`src/rtl/lix_shr_sink_pkg.sv`:
```
// Shared constants and helpers for the lix_shr_sink enable-stalled pipeline sink.
//
// Contents:
//   D_MIN / D_MAX : legal range of the buffer depth parameter D
//   occ_w(d)      : width of an occupancy counter that must hold 0..d inclusive
package lix_shr_sink_pkg;

  localparam int D_MIN = 2;
  localparam int D_MAX = 64;

  // A counter spanning 0..d needs one bit more than the pointer width,
  // because d itself (full) must be representable.
  function automatic int occ_w(input int d);
    return $clog2(d) + 1;
  endfunction

endpackage

```
`src/rtl/lix_shr_sink_mem.sv`:
```
// Storage for lix_shr_sink: D x W register array with one synchronous write
// port and one asynchronous (combinational) read port.
//
// Ports:
//   clk_i   : clock, writes on rising edge
//   we_i    : write enable
//   waddr_i : write address
//   wdata_i : write data
//   raddr_i : read address
//   rdata_o : read data, combinational from raddr_i
//
// The array is deliberately not reset; the owner masks the read data
// whenever the addressed entry is not valid.
module lix_sink_mem #(
  parameter int W = 32,
  parameter int D = 4
) (
  input  logic                 clk_i,
  input  logic                 we_i,
  input  logic [$clog2(D)-1:0] waddr_i,
  input  logic [W-1:0]         wdata_i,
  input  logic [$clog2(D)-1:0] raddr_i,
  output logic [W-1:0]         rdata_o
);

  logic [W-1:0] mem_q [D];

  always_ff @(posedge clk_i) begin
    if (we_i) begin
      mem_q[waddr_i] <= wdata_i;
    end
  end

  assign rdata_o = mem_q[raddr_i];

endmodule

```
`src/rtl/lix_shr_sink.sv`:
```
// lix_shr_sink: terminates an enable-stalled upstream pipeline and re-times
// it onto a valid/ready downstream interface through a small FIFO.
//
// Ports:
//   clk_i   : clock, all state on rising edge
//   rst_i   : asynchronous active-high reset
//   i_vld   : valid from the last upstream stage
//   i_x     : data from the last upstream stage
//   o_en    : advance enable broadcast to every upstream stage
//   i_flush : synchronous buffer clear
//   o_vld   : downstream valid
//   i_rdy   : downstream ready
//   o_z     : downstream data (zero when o_vld=0)
//   o_cnt   : current occupancy, 0..D
//
// Handshakes:
//   upstream   - a push happens on an edge where o_en=1 and i_vld=1; with
//                o_en=1 and i_vld=0 the bubble is consumed without a write;
//                with o_en=0 the upstream holds and i_vld/i_x are ignored.
//   downstream - a pop happens on an edge where o_vld=1 and i_rdy=1; o_vld
//                and o_z stay stable while waiting for i_rdy.
//   o_en never depends on i_vld or i_rdy, so a full buffer that pops this
//   cycle only re-enables the upstream on the following cycle.
module lix_shr_sink
  import lix_shr_sink_pkg::*;
#(
  parameter int W = 32,
  parameter int D = 4
) (
  input  logic                 clk_i,
  input  logic                 rst_i,
  input  logic                 i_vld,
  input  logic [W-1:0]         i_x,
  output logic                 o_en,
  input  logic                 i_flush,
  output logic                 o_vld,
  input  logic                 i_rdy,
  output logic [W-1:0]         o_z,
  output logic [occ_w(D)-1:0]  o_cnt
);

  localparam int AW = $clog2(D);
  localparam int CW = occ_w(D);

  if (D < D_MIN || D > D_MAX || (D & (D - 1)) != 0) begin : g_bad_depth
    $error("lix_shr_sink: D must be a power of two in [D_MIN, D_MAX]");
  end

  logic [AW-1:0] wr_ptr_q, wr_ptr_d;
  logic [AW-1:0] rd_ptr_q, rd_ptr_d;
  logic [CW-1:0] cnt_q, cnt_d;
  logic          push;
  logic          pop;
  logic [W-1:0]  rd_data;

  // Enable decodes registered occupancy only; flush also freezes upstream
  // so nothing is accepted on the clearing edge.
  assign o_en  = (cnt_q != CW'(D)) & ~i_flush;
  assign o_vld = (cnt_q != '0);
  assign push  = o_en & i_vld;
  assign pop   = o_vld & i_rdy;

  always_comb begin
    wr_ptr_d = wr_ptr_q;
    rd_ptr_d = rd_ptr_q;
    cnt_d    = cnt_q;
    if (i_flush) begin
      wr_ptr_d = '0;
      rd_ptr_d = '0;
      cnt_d    = '0;
    end else begin
      // D is a power of two, so pointer wrap is the natural AW-bit rollover.
      if (push) wr_ptr_d = wr_ptr_q + AW'(1);
      if (pop)  rd_ptr_d = rd_ptr_q + AW'(1);
      case ({push, pop})
        2'b10:   cnt_d = cnt_q + CW'(1);
        2'b01:   cnt_d = cnt_q - CW'(1);
        default: cnt_d = cnt_q;
      endcase
    end
  end

  always_ff @(posedge clk_i or posedge rst_i) begin
    if (rst_i) begin
      wr_ptr_q <= '0;
      rd_ptr_q <= '0;
      cnt_q    <= '0;
    end else begin
      wr_ptr_q <= wr_ptr_d;
      rd_ptr_q <= rd_ptr_d;
      cnt_q    <= cnt_d;
    end
  end

  lix_sink_mem #(
    .W (W),
    .D (D)
  ) u_mem (
    .clk_i   (clk_i),
    .we_i    (push),
    .waddr_i (wr_ptr_q),
    .wdata_i (i_x),
    .raddr_i (rd_ptr_q),
    .rdata_o (rd_data)
  );

  // Storage is unreset, so the read data is masked while empty.
  assign o_z   = o_vld ? rd_data : '0;
  assign o_cnt = cnt_q;

endmodule

```
`config.mk`:
```
export PLATFORM = ihp-sg13g2
export DESIGN_NAME = lix_shr_sink
export DESIGN_NICKNAME = d
export VERILOG_FILES = /design/src/rtl/lix_shr_sink_pkg.sv /design/src/rtl/lix_shr_sink_mem.sv /design/src/rtl/lix_shr_sink.sv
export SDC_FILE = /design/constraint.sdc
export NUM_CORES = 1
export LEC_CHECK = 0
export BUFFER_PORTS_ARGS = -buffer_cell sg13g2_buf_2
export CELL_PAD_IN_SITES_DETAIL_PLACEMENT = 0
export CELL_PAD_IN_SITES_GLOBAL_PLACEMENT = 2
export CORE_ASPECT_RATIO = 0.6
export CORE_UTILIZATION = 40
export DETAILED_ROUTE_END_ITERATION = 16
export MAX_ROUTING_LAYER = Metal4
export PLACE_DENSITY_LB_ADDON = 0.1
export SYNTH_ARGS = -nofsm -noshare
export SYNTH_HDL_FRONTEND = slang
export SYNTH_SLANG_ARGS = --single-unit
```
`constraint.sdc`:
```
create_clock -name clk_i -period 1.3 [get_ports clk_i]
set_clock_uncertainty 0.05 [all_clocks]
set_input_delay 0.195 -clock clk_i [delete_from_list [all_inputs] [get_ports clk_i]]
set_output_delay 0.195 -clock clk_i [all_outputs]
set_load 0.05 [all_outputs]
```
`ihp-sg13g2_excerpts/config.mk`:
```
# Some lines of ihp-sg13g2/config.mk
# The design's config.mk overrides what is set with ?=.
export DONT_USE_CELLS += \
sg13g2_lgcp_1 \
sg13g2_sighold \
sg13g2_slgcp_1 \
sg13g2_dfrbp_2
export IO_PLACER_V ?= Metal2
export IO_PLACER_H ?= Metal3
export MIN_ROUTING_LAYER    ?= Metal2
export MAX_ROUTING_LAYER    ?= Metal5
```
`ihp-sg13g2_excerpts/tech.lef`:
```
# Some lines of ihp-sg13g2/lef/sg13g2_tech.lef
LAYER Metal1
  TYPE ROUTING ;
  DIRECTION HORIZONTAL ;
  PITCH 0.42 ;
  WIDTH 0.16 ;
END Metal1
LAYER Metal2
  TYPE ROUTING ;
  DIRECTION VERTICAL ;
  PITCH 0.48 ;
  WIDTH 0.20 ;
END Metal2
LAYER Metal3
  TYPE ROUTING ;
  DIRECTION HORIZONTAL ;
  PITCH 0.42 ;
  WIDTH 0.20 ;
END Metal3
LAYER Metal4
  TYPE ROUTING ;
  DIRECTION VERTICAL ;
  PITCH 0.48 ;
  WIDTH 0.20 ;
END Metal4
LAYER Metal5
  TYPE ROUTING ;
  DIRECTION HORIZONTAL ;
  PITCH 0.42 ;
  WIDTH 0.20 ;
END Metal5
# Some lines of ihp-sg13g2/lef/sg13g2_stdcell.lef
SITE CoreSite
  CLASS CORE ;
  SIZE 0.48 BY 3.78 ;
END CoreSite
```
`ihp-sg13g2_excerpts/setRC.tcl`:
```
# Some lines of ihp-sg13g2/setRC.tcl
# Resistance in kohm and capacitance in pF, per um of wire. Final timing uses extracted values instead.
set_layer_rc -layer Metal2 -resistance 2.53519E-03 -capacitance 1.69121E-04
set_layer_rc -layer Metal3 -resistance 1.54329E-03 -capacitance 1.82832E-04
set_layer_rc -layer Metal4 -resistance 6.31424E-04 -capacitance 1.66454E-04
set_layer_rc -layer Metal5 -resistance 6.84051E-04 -capacitance 8.57431E-05
set_wire_rc -signal -resistance 2.07259E-03 -capacitance 1.73072E-04
set_wire_rc -clock -resistance 2.48603E-03 -capacitance 1.44812E-04
```
`ihp-sg13g2_excerpts/cells.lib`:
```
/* An excerpt, not the whole library; the values are those that the flow read. It holds, for a
   selection of cell families, the type with the most total area after synthesis (run 1). It also
   covers part of the worst setup path after layout (run 1). Delay tables are given for some arcs of
   that path. Where several tables fit an arc's edges, the slowest sets its delay; tables that set
   no delay on this path are left out. Everything else is left out. */
/* ihp-sg13g2/lib/sg13g2_stdcell_typ_1p20V_25C.lib */
library (sg13g2_stdcell_typ_1p20V_25C) {
  delay_model : table_lookup;
  capacitive_load_unit (1,pf);
  leakage_power_unit : "1pW";
  time_unit : "1ns";
  voltage_unit : "1V";
  nom_temperature : 25;
  nom_voltage : 1.2;
  operating_conditions (sg13g2_stdcell_typ_1p20V_25C) {
    process : 1;
    temperature : 25;
    voltage : 1.2;
  }
  lu_table_template (TIMING_DELAY_7x7ds1) {
    variable_1 : input_net_transition;
    variable_2 : total_output_net_capacitance;
  }
  cell (sg13g2_and2_1) {
    area : 9.072;
    cell_leakage_power : 137.61;
    pin (X) {
      direction : "output";
      function : "(A*B)";
      max_capacitance : 0.3;
    }
    pin (A) {
      direction : "input";
      capacitance : 0.00254256;
    }
    pin (B) {
      direction : "input";
      capacitance : 0.00253612;
    }
  }
  cell (sg13g2_and2_2) {
    area : 10.8864;
    pin (X) {
      direction : "output";
      function : "(A*B)";
      max_capacitance : 0.6;
      timing () {
        related_pin : "A";
        timing_sense : positive_unate;
        timing_type : combinational;
        cell_fall (TIMING_DELAY_7x7ds1) {
          index_1 ("0.0186, 0.0966, 0.174, 0.3294, 0.6408, 1.263, 2.5074");
          index_2 ("0.001, 0.0468, 0.078, 0.1296, 0.216, 0.36, 0.6");
          values ( \
            "0.0697202, 0.133796, 0.169138, 0.226703, 0.322643, 0.482358, 0.748029", \
            "0.107872, 0.173003, 0.208541, 0.266091, 0.36202, 0.521536, 0.787212", \
            "0.134047, 0.201221, 0.236696, 0.294344, 0.390263, 0.549864, 0.815429", \
            "0.172151, 0.244054, 0.279942, 0.337329, 0.433132, 0.592437, 0.85808", \
            "0.225193, 0.306963, 0.342876, 0.400576, 0.49614, 0.654882, 0.919966", \
            "0.291678, 0.388663, 0.427727, 0.486373, 0.580926, 0.737878, 1.00277", \
            "0.375154, 0.493895, 0.537541, 0.598657, 0.694231, 0.852727, 1.11755" \
          );
        }
      }
    }
    pin (A) {
      direction : "input";
      capacitance : 0.00253864;
    }
    pin (B) {
      direction : "input";
      capacitance : 0.00255322;
    }
  }
  cell (sg13g2_dfrbpq_1) {
    area : 48.9888;
    cell_leakage_power : 510.516;
    pin (Q) {
      direction : "output";
      function : "IQ";
      max_capacitance : 0.3;
    }
    pin (CLK) {
      direction : "input";
      capacitance : 0.00276968;
    }
    pin (D) {
      direction : "input";
      capacitance : 0.00141962;
    }
    pin (RESET_B) {
      direction : "input";
      capacitance : 0.00508666;
    }
    ff (IQ,IQN) {
      clear : "RESET_B'";
      clocked_on : "CLK";
      next_state : "D";
    }
  }
  cell (sg13g2_mux2_1) {
    area : 18.144;
    cell_leakage_power : 246.339;
    pin (X) {
      direction : "output";
      function : "(!S*A0)+(S*A1)";
      max_capacitance : 0.3;
    }
    pin (A0) {
      direction : "input";
      capacitance : 0.00278055;
    }
    pin (A1) {
      direction : "input";
      capacitance : 0.00288461;
    }
    pin (S) {
      direction : "input";
      capacitance : 0.00505031;
    }
  }
  cell (sg13g2_mux4_1) {
    area : 38.1024;
    pin (X) {
      direction : "output";
      function : "(A0*(!S0*!S1))+(A1*(S0*!S1))+(A2*(!S0*S1))+(A3*(S0*S1))";
      max_capacitance : 0.3;
      timing () {
        related_pin : "S0";
        timing_sense : negative_unate;
        timing_type : combinational;
        when : "(A2 * !A3 * S1)";
        cell_fall (TIMING_DELAY_7x7ds1) {
          index_1 ("0.0186, 0.0966, 0.174, 0.3294, 0.6408, 1.263, 2.5074");
          index_2 ("0.001, 0.0234, 0.039, 0.0648, 0.108, 0.18, 0.3");
          values ( \
            "0.194835, 0.275779, 0.316005, 0.376246, 0.473544, 0.633285, 0.898353", \
            "0.234428, 0.315231, 0.355565, 0.416041, 0.513167, 0.672991, 0.938279", \
            "0.259685, 0.3404, 0.380296, 0.440952, 0.538142, 0.697789, 0.963171", \
            "0.296848, 0.377372, 0.417106, 0.477745, 0.574825, 0.734406, 0.999884", \
            "0.352369, 0.433161, 0.472763, 0.533236, 0.630368, 0.789764, 1.05485", \
            "0.432988, 0.514317, 0.554269, 0.61458, 0.711835, 0.871289, 1.13639", \
            "0.545097, 0.628162, 0.66899, 0.729649, 0.827378, 0.987331, 1.25271" \
          );
        }
      }
    }
    pin (A0) {
      direction : "input";
      capacitance : 0.0027824;
    }
    pin (A1) {
      direction : "input";
      capacitance : 0.00275974;
    }
    pin (A2) {
      direction : "input";
      capacitance : 0.00278105;
    }
    pin (A3) {
      direction : "input";
      capacitance : 0.00284281;
    }
    pin (S0) {
      direction : "input";
      capacitance : 0.00824878;
    }
    pin (S1) {
      direction : "input";
      capacitance : 0.00501805;
    }
  }
}
```
Use of the excerpt's cells after synthesis (run 1)
instances and area
  cell type                      number  total area (µm²)
  dfrbpq_1                       135     6613.5
  mux2_1                         127     2304.3
  mux4_1                         32      1219.3
  and2_1                         33      299.4
  types not in the excerpt (25)  78      985.2
  all cells                      405     11421.6

Cell delays on the worst setup path of the routed design (run 1)
Extracted parasitics: loads include the wires, and delays are computed at the effective capacitance, not at the whole load.

launch
  path type = register to output
  launch clock arrival = 0.3636 ns

arc by arc
  cell type  pins      edges         wire delay to the input (ns)  input slew (ns)  load capacitance (pF)  arc delay (ns)
  dfrbpq_2   CLK -> Q  rise -> rise  0.0000                        0.0249           0.0273                 0.2114
  buf_8      A -> X    rise -> rise  0.0004                        0.0668           0.0689                 0.1048
  buf_16     A -> X    rise -> rise  0.0030                        0.0478           0.0929                 0.0878
  mux4_1     S0 -> X   rise -> fall  0.0012                        0.0367           0.0098                 0.2357
  and2_2     A -> X    fall -> fall  0.0001                        0.0577           0.0122                 0.1045
  buf_8      A -> X    fall -> fall  0.0002                        0.0337           0.0529                 0.0881

at the end point
  data arrival time = 1.2018 ns
  required time = 1.0550 ns
  slack = -0.1468 ns

==> results of run 1 <==
[cell families (layout without fill, tap and decap cells)]
logic type | after synthesis | in the layout
AOI/OAI and AO/OA | 8 | 8
xor gates and xnor gates | 3 | 3
buffers and inverters | 37 | 245
DFF | 135 | 135
muxes | 161 | 161
other | 1 | 128
and+or+nand+nor | 60 | 60
[registers in the layout, summed over array words and instances, names as in the netlist]
name         count
u_mem.mem_q    128
o_cnt            3
rd_ptr_q         2
wr_ptr_q         2
[final timing paths]
kind / start / slack [ps] / to
worst max register to register: o_cnt[2]$_DFFE_PP0P_ / 30 / u_mem.mem_q[2][31]$_DFFE_PP_
worst min register to register: u_mem.mem_q[0][30]$_DFFE_PP_ / 260 / u_mem.mem_q[0][30]$_DFFE_PP_
max in group asynchronous: rst_i / 1000 / wr_ptr_q[1]$_DFFE_PP0P_
worst max-delay path: rd_ptr_q[0]$_DFFE_PP0P_ / -150 / o_z[13]
min in group asynchronous: rst_i / 170 / rd_ptr_q[0]$_DFFE_PP0P_
worst min-delay path: i_x[23] / 20 / u_mem.mem_q[1][23]$_DFFE_PP_
[cell type report]
class	instances	share of cell area [%]
Sequential cell	135	40.0
Multi-Input combinational cell	232	26.0
Timing Repair Buffer	183	18.9
Clock buffer	50	9.12
Tie cell	128	5.61
Clock inverter	7	0.230
Inverter	5	0.164
[metal layers]
layer   up-vias  wire (um)
Metal5        -          0
Metal4        0         73
Metal3       14       9920
Metal2     1763      11000
Metal1     2158          -
[what timing repair did]
action                                  4_1_cts  5_1_grt
pin swaps                                    14        7
endpoints found under the setup margin       53      122
resized for setup                            91       33
setup buffers                                12       18
hold buffers                                 28        3
endpoints found under the hold margin       106        3
[synth_stat cells, drive strengths merged]
cell type  instances
and2              33
a221oi             2
mux2             129
a21oi              3
nor4               2
nand2b             2
tiehi              1
inv                5
or4                1
or3                4
and3               1
dfrbpq           135
nand3              2
nor2b              4
buf               32
mux4              32
o21ai              3
nand2              3
nor2               7
xor2               2
nor3               1
xnor2              1
[per-stage QoR]
step | utilization, % | cells | setup WS [ps]
finish | 59.3 | 740 | -147
detailed placement | 47.4 | 622 | -85.6
global route | 59.3 | 740 | -222
global placement | 47.4 | 622 | -46.8
floorplan | - | 532 | -92.8
CTS | 57.5 | 719 | -178
[power by group]
group          switching (mW)  internal, mW
logic                   0.717          1.32
clock network            1.51          3.67
registers               0.390          7.13
total                    2.61          12.1
[worst reg2reg max path, stage delays in order (launching register included)]
cell and delay (ps):
dfrbpq_2 190, buf_1 70, nand2b_1 40, o21ai_1 60, buf_2 100, buf_8 80
nor4_2 80, buf_2 140, buf_8 100, buf_16 80, mux2_2 170
==> impl_results.md, run 1 <==
* RSZ-0062 raised after global routing: yes
* Main combinational cell family by area after synthesis: multiplexers
* Commonest non-fill, non-tap cell in the layout: dfrbpq_1
* Diodes inserted at 0
* Post-Syn Area at 11,400 um^2
* Mux cell area share after synthesis at 31.2%
* Worst setup SP type: flop
* Cell taking the most area after synthesis: dfrbpq_1
* Compound-Gate Fraction of Synth Area at 0.731%
* Remaining global-route overflow at 0
* Outcome: finished, violations left
* Clock root cell: buf_8
* Fillcell total at 1,358
* Routed via count at slightly below 4,000
* #FFs+latches synth at around 140
* Most frequent cells in the layout: dfrbpq_1 (131), tiehi (128), mux2_1 (127)
* Clock sink count at 135
* Share of cells above drive strength 1 at 27.7%
* XOR/XNOR Fraction of Synth Area at 0.381%
* Metal2 usage at ~16%
* Slew Limit Headroom at 91.0%
* Metal3 Use GR at 11.8%
* Die W at 253 um
* Area growth, synth to finish at 45.0%
* Cell count of the worst reg-to-reg path at 10
* Pwr Total at 14.7 mW
* Register area at 6620 um^2
* Crit-path max FO at 7
* TNS Setup at -4120 ps
* Tap Cells at 0
* Initial antenna violation count at 0
* Yosys warnings at 1
* Total power divided by cell area at 889 nW/um^2
* Multi-input logic area at 4300 um^2
* Placer's final routability congestion estimate at approximately 0.59
* Clock-pin slew on the worst setup and hold paths at approximately 20 ps
* Failing checks: fanout limit, setup timing
* Seq/Total Area, Yosys at 57.9%
* Core ar. at ~28,000 um^2
* Setup slack after layout at -147 ps
* Clock Tree Buf Depth at 3
* Peak supply drop at 0.00791 V
* Distinct cells, synth at 29
* Worst-Skew Late Latency at 360 ps
* First-pass GRT wire length at 32.6 mm
* Max-fanout violation count at 1
* CTS tree: built
* Die area at 42,000 um^2
* Remaining antenna violation count at 0
* CP Cell Sequence: buf_8, buf_16, mux4_1, and2_2, buf_8
* Final setup violation count at 33
* Critical path buffers and inverters at 3
* Worst setup EP type: output port
* 1st-iter DRT viols at 124
* I/O pins at 74
* DR vias/cell at 5.32
* Avg Cell Area, Syn at around 28 um^2
* Crit path time final at 1450 ps
* Worst slew pin tran at 225 ps
* Post-DP HPWL at 15.5 mm
* Simple-gate share of the synthesized area at under 10%
* Synth area leaders: dfrbpq_1 (58%), mux2_1 (20%), mux4_1 (11%), and2_1 (2.6%), buf_8 (1.4%)
* WHS Path Cells at 2
* Final Instance Area at around 17,000 um^2
* Vias in the first global route at 4,515
* Critical Path Max Stage Delay at approximately 240 ps
* CTS buffer count at 49
* Routed length per instance at approximately 28 um
* Global router's overall resource usage at 9.45%
* Type of the worst setup path: reg2out
* Max-slew violation count at 0
* Die H at 166 um
* Max_cap viols at 0
* Critical Path RT at roughly 1100 ps
* Initial Utilization at 40.9%
* Worst Path Arrival at 1200 ps
* Most used cell along the critical path: buf_8
* Crit-path slowest cell: mux4_1
* CTS H-tree lvls at 5
* Cell Rows at 34
* Cells after Synth at 405
* FMAX at just under 700 MHz
* Crit path depth at 5
* Final Hold Viols at 0
* First-pass DRT Iterations at 4
* Leakage at 883 nW
* Hold Path Class: in2reg
* Port Buffers at 73
* Metal4 Usage GRT at 0%
* Yosys top cell area share at 57.9%
* Placed cell area at 13,300 um^2
* Final hold slack at 22.6 ps
* Final net count at just under 800
* GRT busiest layer: Metal2
* DRC Markers at 0
* Final Cycle Share at 111%
* Total Routed Length at 21.0 mm
* Largest net degree at the start of global routing at 17
* CP top delay family: buffers and inverters
(Power assumes the default switching activity.)
==> inputs of run 2 (changes only) <==
- ABC_AREA: not set -> 1
- CORE_UTILIZATION: 40 -> 39
- clock period: 1.3 -> 1.4 ns (I/O delays scaled with it)
==> impl_results.md, run 2 <==
* Outcome: finished, violations left
* Failing checks: fanout limit, setup timing
* RSZ-0062 raised after global routing: yes
* Clock Tree Buf Depth at 3 (unchanged)
* Largest net degree at the start of global routing at 17 (unchanged)
* Distinct cells, synth at 22 (-24%)
* Remaining global-route overflow at 0 (unchanged)
* Synth area leaders: dfrbpq_1 (54%), o21ai_1 (12%), nand2_1 (7.9%), a21oi_1 (5.1%), nand2b_1 (4.8%)
* Die W at 263 um (+4.0%)
* P_int at 13.5 mW (+12%)
* Most frequent cells after synthesis: o21ai_1 (167), dfrbpq_1 (135), nand2_1 (133)
* Clock root cell: buf_8
* Sw Ratio at 26.7% (+8.9 points)
* First-pass DRT Iterations at 4 (unchanged)
* Final hold slack at 32.8 ps (+10.2 ps)
* Max-fanout violation count at 1 (unchanged)
* Total power divided by cell area at 1090 nW/um^2 (+23%)
* Fillcell total at 1,663 (+22%)
* Vias in the first global route at 5,929 (+31%)
* 1st-iter DRT viols at 232 (+87%)
* Core ar. at 30,200 um^2 (+7.9%)
* Final Cycle Share at 105%
* Remaining antenna violation count at 0 (unchanged)
* FMAX at 680 MHz
* Cells after Synth at 753 (+86%)
* Global router's overall resource usage at 9.82% (+0.37 points)
* Yosys warnings at 1 (unchanged)
* Worst setup EP type: output port
* Ys flop type: dfrbpq_1
* Total Routed Length at 24.2 mm (+15%)
* Clock-pin slew on the worst setup and hold paths at 30 ps (about the same)
* Most common cell in the netlist: o21ai_1
* Setup slack after layout at -69.8 ps (+76.9 ps)
* Cell taking the most area after synthesis: dfrbpq_1
* Post-layout util at 55.9% (-3.3 points)
* Area growth, synth to finish at 38.2%
* Peak supply drop at 0.0278 V (+250%)
* Top reg by flops: u_mem.mem_q
* Critical Path RT at 1140 ps (+90 ps)
* Hold Path Class: in2reg
* Placed Instances at 991 (+59%)
* Worst setup SP type: flop
* DRC Markers at 0 (unchanged)
* Post-Syn Area at 12,200 um^2 (+6.9%)
* Worst-Skew Late Latency at 360 ps (about the same)
* Post-DP HPWL at 17.8 mm (+14%)
* Sw Pwr at 4.92 mW (+88%)
* Final Instance Area at 16,900 um^2 (+1.9%)
* Seq/Total Area, Yosys at 54.2% (-3.7 points)
* Reg power frac at 40.1% (-11 points)
* Die H at 172 um (+3.7%)
* Crit-path max FO at 6 (-1)
* Most frequent cells in the layout: o21ai_1 (167), nand2_1 (133), dfrbpq_1 (132)
* Avg Cell Area, Syn at 16.2 um^2 (-43%)
* Placer's final routability congestion estimate at 0.583 (-1.5%)
* Clock sink count at 135 (unchanged)
* Slew Limit Headroom at 86.5% (-4.5 points)
* Crit path time final at 1470 ps
* Max_cap viols at 0 (unchanged)
* #FFs+latches synth at 135 (unchanged)
* Worst Path Arrival at 1210 ps (about the same)
* Tap Cells at 0 (unchanged)
* Post-Place Setup Slack at 26.1 ps (+112 ps)
* CTS buffer count at 49 (unchanged)
* Combinational fraction of design power at 33.7% (+20 points)
* Yosys top cell area share at 54.2% (-3.7 points)
* Initial Utilization at 40.5% (-0.40 points)
* Share of cells above drive strength 1 at 24.5% (-3.2 points)
* Commonest non-fill, non-tap cell in the layout: o21ai_1
* Diodes inserted at 0 (unchanged)
* Fin cells at 1,065 (+44%)
* Max-slew violation count at 0 (unchanged)
* Final setup violation count at 31 (-6.1%)
* Routed via count at 5,602 (+42%)
* Initial antenna violation count at 0 (unchanged)
* I/O pins at 74 (unchanged)
* Placed cell area at 13,700 um^2 (+3.5%)
* First-pass GRT wire length at 37.4 mm (+15%)
* Worst slew pin tran at 337 ps (+112 ps)
* Cell Rows at 35 (+2.9%)
* CTS H-tree lvls at 5 (unchanged)
* Leakage at 970 nW (+10%)
* DR vias/cell at 5.26 (-1.1%)
* Die area at 45,300 um^2 (+7.9%)
* Clock Power Share at 26.2% (-8.9 points)
* Port Buffers at 73 (unchanged)
* Final net count at 1,097 (+42%)
* Max reg flops at 128 (unchanged)
* Final Hold Viols at 0 (unchanged)
* Type of the worst setup path: reg2out
* Routed length per instance at 22.7 um (-20%)
* CTS tree: built
-- run 2: cell count changes in the layout (fill, tap and decap cells not counted), moves of 13 or more --
cell | previous run | this run
and2_2 | 13 | 0
mux4_1 | 32 | 0
and2_1 | 20 | 0
inv_1 | 12 | 78
nand3_1 | 2 | 41
o21ai_1 | 3 | 167
buf_2 | 50 | 69
dlygate4sd3_1 | 31 | 1
a21oi_2 | 1 | 44
mux2_1 | 127 | 0
a21oi_1 | 2 | 24
nand2_1 | 3 | 133
nand2b_1 | 2 | 64
-- run 2: final cells by class --
type	instances	area, um^2	share of cell area (%)
clock buffer	49	1500	8.91
clock inverter	7	38.1	0.226
inverter	76	445	2.63
multi-input combinational	485	4430	26.2
sequential	135	6620	39.2
tie	128	929	5.50
timing repair buffer	185	2910	17.3
-- run 2: power groups by stage --
stage | sequential, mW | combinational (mW) | clock (mW)
6_report | 7.40 | 6.21 | 4.82
5_1_grt | 7.49 | 6.64 | 5.09
4_1_cts | 7.40 | 6.00 | 4.88
3_5_place_dp | 7.43 | 4.13 | 0
3_3_place_gp | 7.41 | 4.09 | 0
2_1_floorplan | 7.35 | 2.93 | 0
-- run 2: what timing repair did --
| item | CTS | global route |
|---|---|---|
| hold buffers | 1 | 0 |
| hold endpoints to repair | 1 | 0 |
| gates resized for setup | 177 | 27 |
| pin swaps | 30 | 19 |
| setup buffers | 9 | 8 |
| endpoints found under the setup margin | 33 | 63 |
-- run 2: cell families (layout without fill, tap and decap cells) --
group,after synthesis,after routing,synth area share (%)
buf+inv,132,317,11.5
compound gates,235,235,17.5
simple gates,249,249,16.7
flops,135,135,54.2
other cells,1,128,0.0595
xor+xnor,1,1,0.119
-- run 2: routing by layer --
layer,vias to the layer above,GRT usage (%),wire length [um]
Metal5,-,-,0
Metal4,0,0,259
Metal3,60,12.1,11000
Metal2,2486,16.7,12900
Metal1,3056,-,-
-- run 2: stage by stage --
step                      power (mW)  TNS (ps)
final                           18.4      -976
after global routing            19.2     -3710
after CTS                       18.3     -1730
after detailed placement        11.6         0
after global placement          11.5         0
after floorplan                 10.3         0
-- run 2: final timing paths --
path                                         startpoint                      endpoint  slack [ps]  depth (start not counted)
setup / recovery                rd_ptr_q[0]$_DFFE_PP0P_                        o_z[8]         -70                          8
hold / removal                                  i_x[18]  u_mem.mem_q[0][18]$_DFFE_PP_          30                          3
setup reg to reg                   o_cnt[0]$_DFFE_PP0P_          o_cnt[2]$_DFFE_PP0P_          90                          8
hold reg to reg            u_mem.mem_q[0][18]$_DFFE_PP_  u_mem.mem_q[0][18]$_DFFE_PP_         240                          2
max in group asynchronous                         rst_i       rd_ptr_q[1]$_DFFE_PP0P_        1080                          2
min in group asynchronous                         rst_i          o_cnt[1]$_DFFE_PP0P_         190                          2
-- run 2: critical path, stage by stage, from the launching register on --
cell,delay (ps)
dfrbpq_2,230
inv_8,60
buf_16,80
buf_16,80
buf_4,70
nand2b_1,40
nand3_1,90
a21oi_2,100
buf_8,100
==> inputs of run 3 (changes only) <==
- CORE_MARGIN: not set -> 25
- PLACE_DENSITY: not set -> 0.9
- PLACE_DENSITY_LB_ADDON: 0.1 -> not set
==> impl_results.md, run 3 (same netlist as run 2, synthesis figures left out) <==
* Die W at 278 um (+5.7%)
* Die area at 52,100 um^2 (+15%)
* Routed length per instance at 22.5 um (-1.2%)
* Worst slew pin tran at 322 ps (-15.1 ps)
* Global router's overall resource usage at 8.50% (-1.3 points)
* Final net count at 1,096 (-0.091%)
* Final hold slack at 30.9 ps (-1.95 ps)
* Placed Instances at 990 (-0.10%)
* Fin cells at 1,064 (-0.094%)
* Failing checks: fanout limit, setup timing
* Initial antenna violation count at 0 (unchanged)
* Critical Path RT at 1140 ps (about the same)
* Clock-pin slew on the worst setup and hold paths at 30 ps (about the same)
* Largest net degree at the start of global routing at 17 (unchanged)
* Slew Limit Headroom at 87.1% (+0.60 points)
* Critical Path Max Stage Delay at 200 ps (-30 ps)
* Worst Path Arrival at 1220 ps (about the same)
* Port Buffers at 73 (unchanged)
* FMAX at 676 MHz (-0.67%)
* Clock sink count at 135 (unchanged)
* Post-Place Setup Slack at -12.0 ps (-38.1 ps)
* Hold path endpoint: u_mem.mem_q[0][1]$_DFFE_PP_
* Cts hold-fix bufs at 0 (-1)
* Critical path buffers and inverters at 5 (unchanged)
* Final Hold Viols at 0 (unchanged)
* Worst-Skew Late Latency at 360 ps (about the same)
* R2r setup slk at 80 ps (about the same)
* Placed cell area at 13,700 um^2 (about the same)
* Fillcell total at 1,666 (+0.18%)
* Outcome: finished, violations left
* CTS H-tree lvls at 5 (unchanged)
* Routed wl Metal4 at 114 um (-56%)
* Final setup violation count at 25 (-19%)
* Hold path startpoint: i_x[1]
* Total Routed Length at 23.9 mm (-1.3%)
* Final Cycle Share at 106% (+0.71 points)
* CP Cell Sequence: inv_4, buf_16, buf_16, buf_1, a21oi_2, o21ai_1, a21oi_2, buf_8
* TNS Setup at -858 ps (+118 ps)
* Clock Tree Buf Depth at 3 (unchanged)
* Worst setup SP type: flop
* Clock root cell: buf_8
* Setup slack after layout at -79.7 ps (-9.88 ps)
* Max reg flops at 128 (unchanged)
* DRC Markers at 0 (unchanged)
* Peak supply drop at 0.0215 V (-23%)
* CP top delay family: buffers and inverters
* First-pass DRT Iterations at 4 (unchanged)
* Crit-path max FO at 8 (+2)
* Share of cells above drive strength 1 at 22.6% (-2.0 points)
* First-pass GRT wire length at 36.8 mm (-1.7%)
* Reg-to-reg endpoint: o_cnt[2]$_DFFE_PP0P_
* Area growth, synth to finish at 36.9%
* Vias in the first global route at 5,883 (-0.78%)
* WHS Path Cells at 3 (unchanged)
* Post-layout util at 55.5% (-0.42 points)
* I/O pins at 74 (unchanged)
* Core ar. at 30,100 um^2 (-0.21%)
* CTS buffer count at 49 (unchanged)
* Leakage at 969 nW (-0.15%)
* Diodes inserted at 0 (unchanged)
* Routed wl Metal3 at 11.6 mm (+5.5%)
* R2r startpoint: o_cnt[0]$_DFFE_PP0P_
* Pwr Total at 18.1 mW (-1.6%)
* Multi-input logic area at 4410 um^2 (-0.37%)
* Metal2 wire length at 12.2 mm (-6.0%)
* Cell Rows at 35 (unchanged)
* Type of the worst setup path: reg2out
* Hold Path Class: in2reg
* Max-fanout violation count at 1 (unchanged)
* Post-DP HPWL at 17.8 mm (about the same)
* Remaining global-route overflow at 0 (unchanged)
* Cell count of the worst reg-to-reg path at 7 (-1)
* Remaining antenna violation count at 0 (unchanged)
* Commonest non-fill, non-tap cell in the layout: o21ai_1
* Most frequent cells in the layout: o21ai_1 (167), nand2_1 (133), dfrbpq_1 (130)
* Initial Utilization at 40.6% (+0.085 points)
* Crit-path slowest cell: dfrbpq_2
* Max-slew violation count at 0 (unchanged)
* 1st-iter DRT viols at 169 (-27%)
* RSZ-0062 raised after global routing: yes
* CTS tree: built
* DR vias/cell at 5.09 (-3.2%)
* Die H at 187 um (+8.7%)
* Total power divided by cell area at 1090 nW/um^2 (-0.65%)
* Top reg by flops: u_mem.mem_q
* Final Instance Area at 16,700 um^2 (-0.97%)
* Max_cap viols at 0 (unchanged)
* Tap Cells at 0 (unchanged)
* Worst setup EP type: output port
* Register area at 6620 um^2 (about the same)
* Placer's final routability congestion estimate at 0.596 (+2.3%)
* Routed via count at 5,418 (-3.3%)
* Crit path time final at 1480 ps (+9.88 ps)
## run 3: cell count changes in the layout (fill, tap and decap cells not counted), sizes merged
cell         before  now
dlygate4sd3       1    0
## run 3: repair_timing
| item | CTS | global route |
|---|---|---|
| setup endpoints to repair | 38 | 70 |
| resized for setup | 142 | 45 |
| pin swaps | 35 | 24 |
| setup buffers | 13 | 6 |
| cloned | 0 | 0 |
| endpoints found under the hold margin | 0 | 0 |
## run 3: worst min-delay path, cell delays in order
cell     delay [ps]
buf_2            60
inv_1            70
o21ai_1          80
## run 3: power breakdown
group	internal [mW]	total (mW)	switching, mW
registers	6.99	7.40	0.406
logic	2.88	5.93	3.05
clock network	3.40	4.81	1.42
## run 3: cell type report
cell class,instances,area share [%]
Inverter,76,2.75
Clock inverter,7,0.228
Multi-Input combinational cell,485,26.4
Sequential cell,135,39.6
Tie cell,128,5.56
Timing Repair Buffer,184,16.4
Clock buffer,49,9.00
## run 3: per-layer routing
layer / track usage (%) / part of all wire (%) / vias to the layer above
Metal1: - / - / 3055
Metal2: 13.4 / 51 / 2344
Metal3: 11.3 / 49 / 19
Metal4: 0 / 0.48 / 0
Metal5: - / 0 / -
## run 3: worst max path at each step
stage	slack (ps)	depth (start not counted)	end	from
2_1_floorplan	90	4	o_z[14]	o_cnt[2]$_DFFE_PP0P_
3_3_place_gp	120	9	u_mem.mem_q[1][10]$_DFFE_PP_	o_cnt[1]$_DFFE_PP0P_
3_5_place_dp	-10	11	u_mem.mem_q[2][1]$_DFFE_PP_	o_cnt[1]$_DFFE_PP0P_
4_1_cts	-80	8	o_z[7]	rd_ptr_q[0]$_DFFE_PP0P_
5_1_grt	-160	8	o_z[27]	rd_ptr_q[0]$_DFFE_PP0P_
6_report	-80	8	o_z[27]	rd_ptr_q[0]$_DFFE_PP0P_
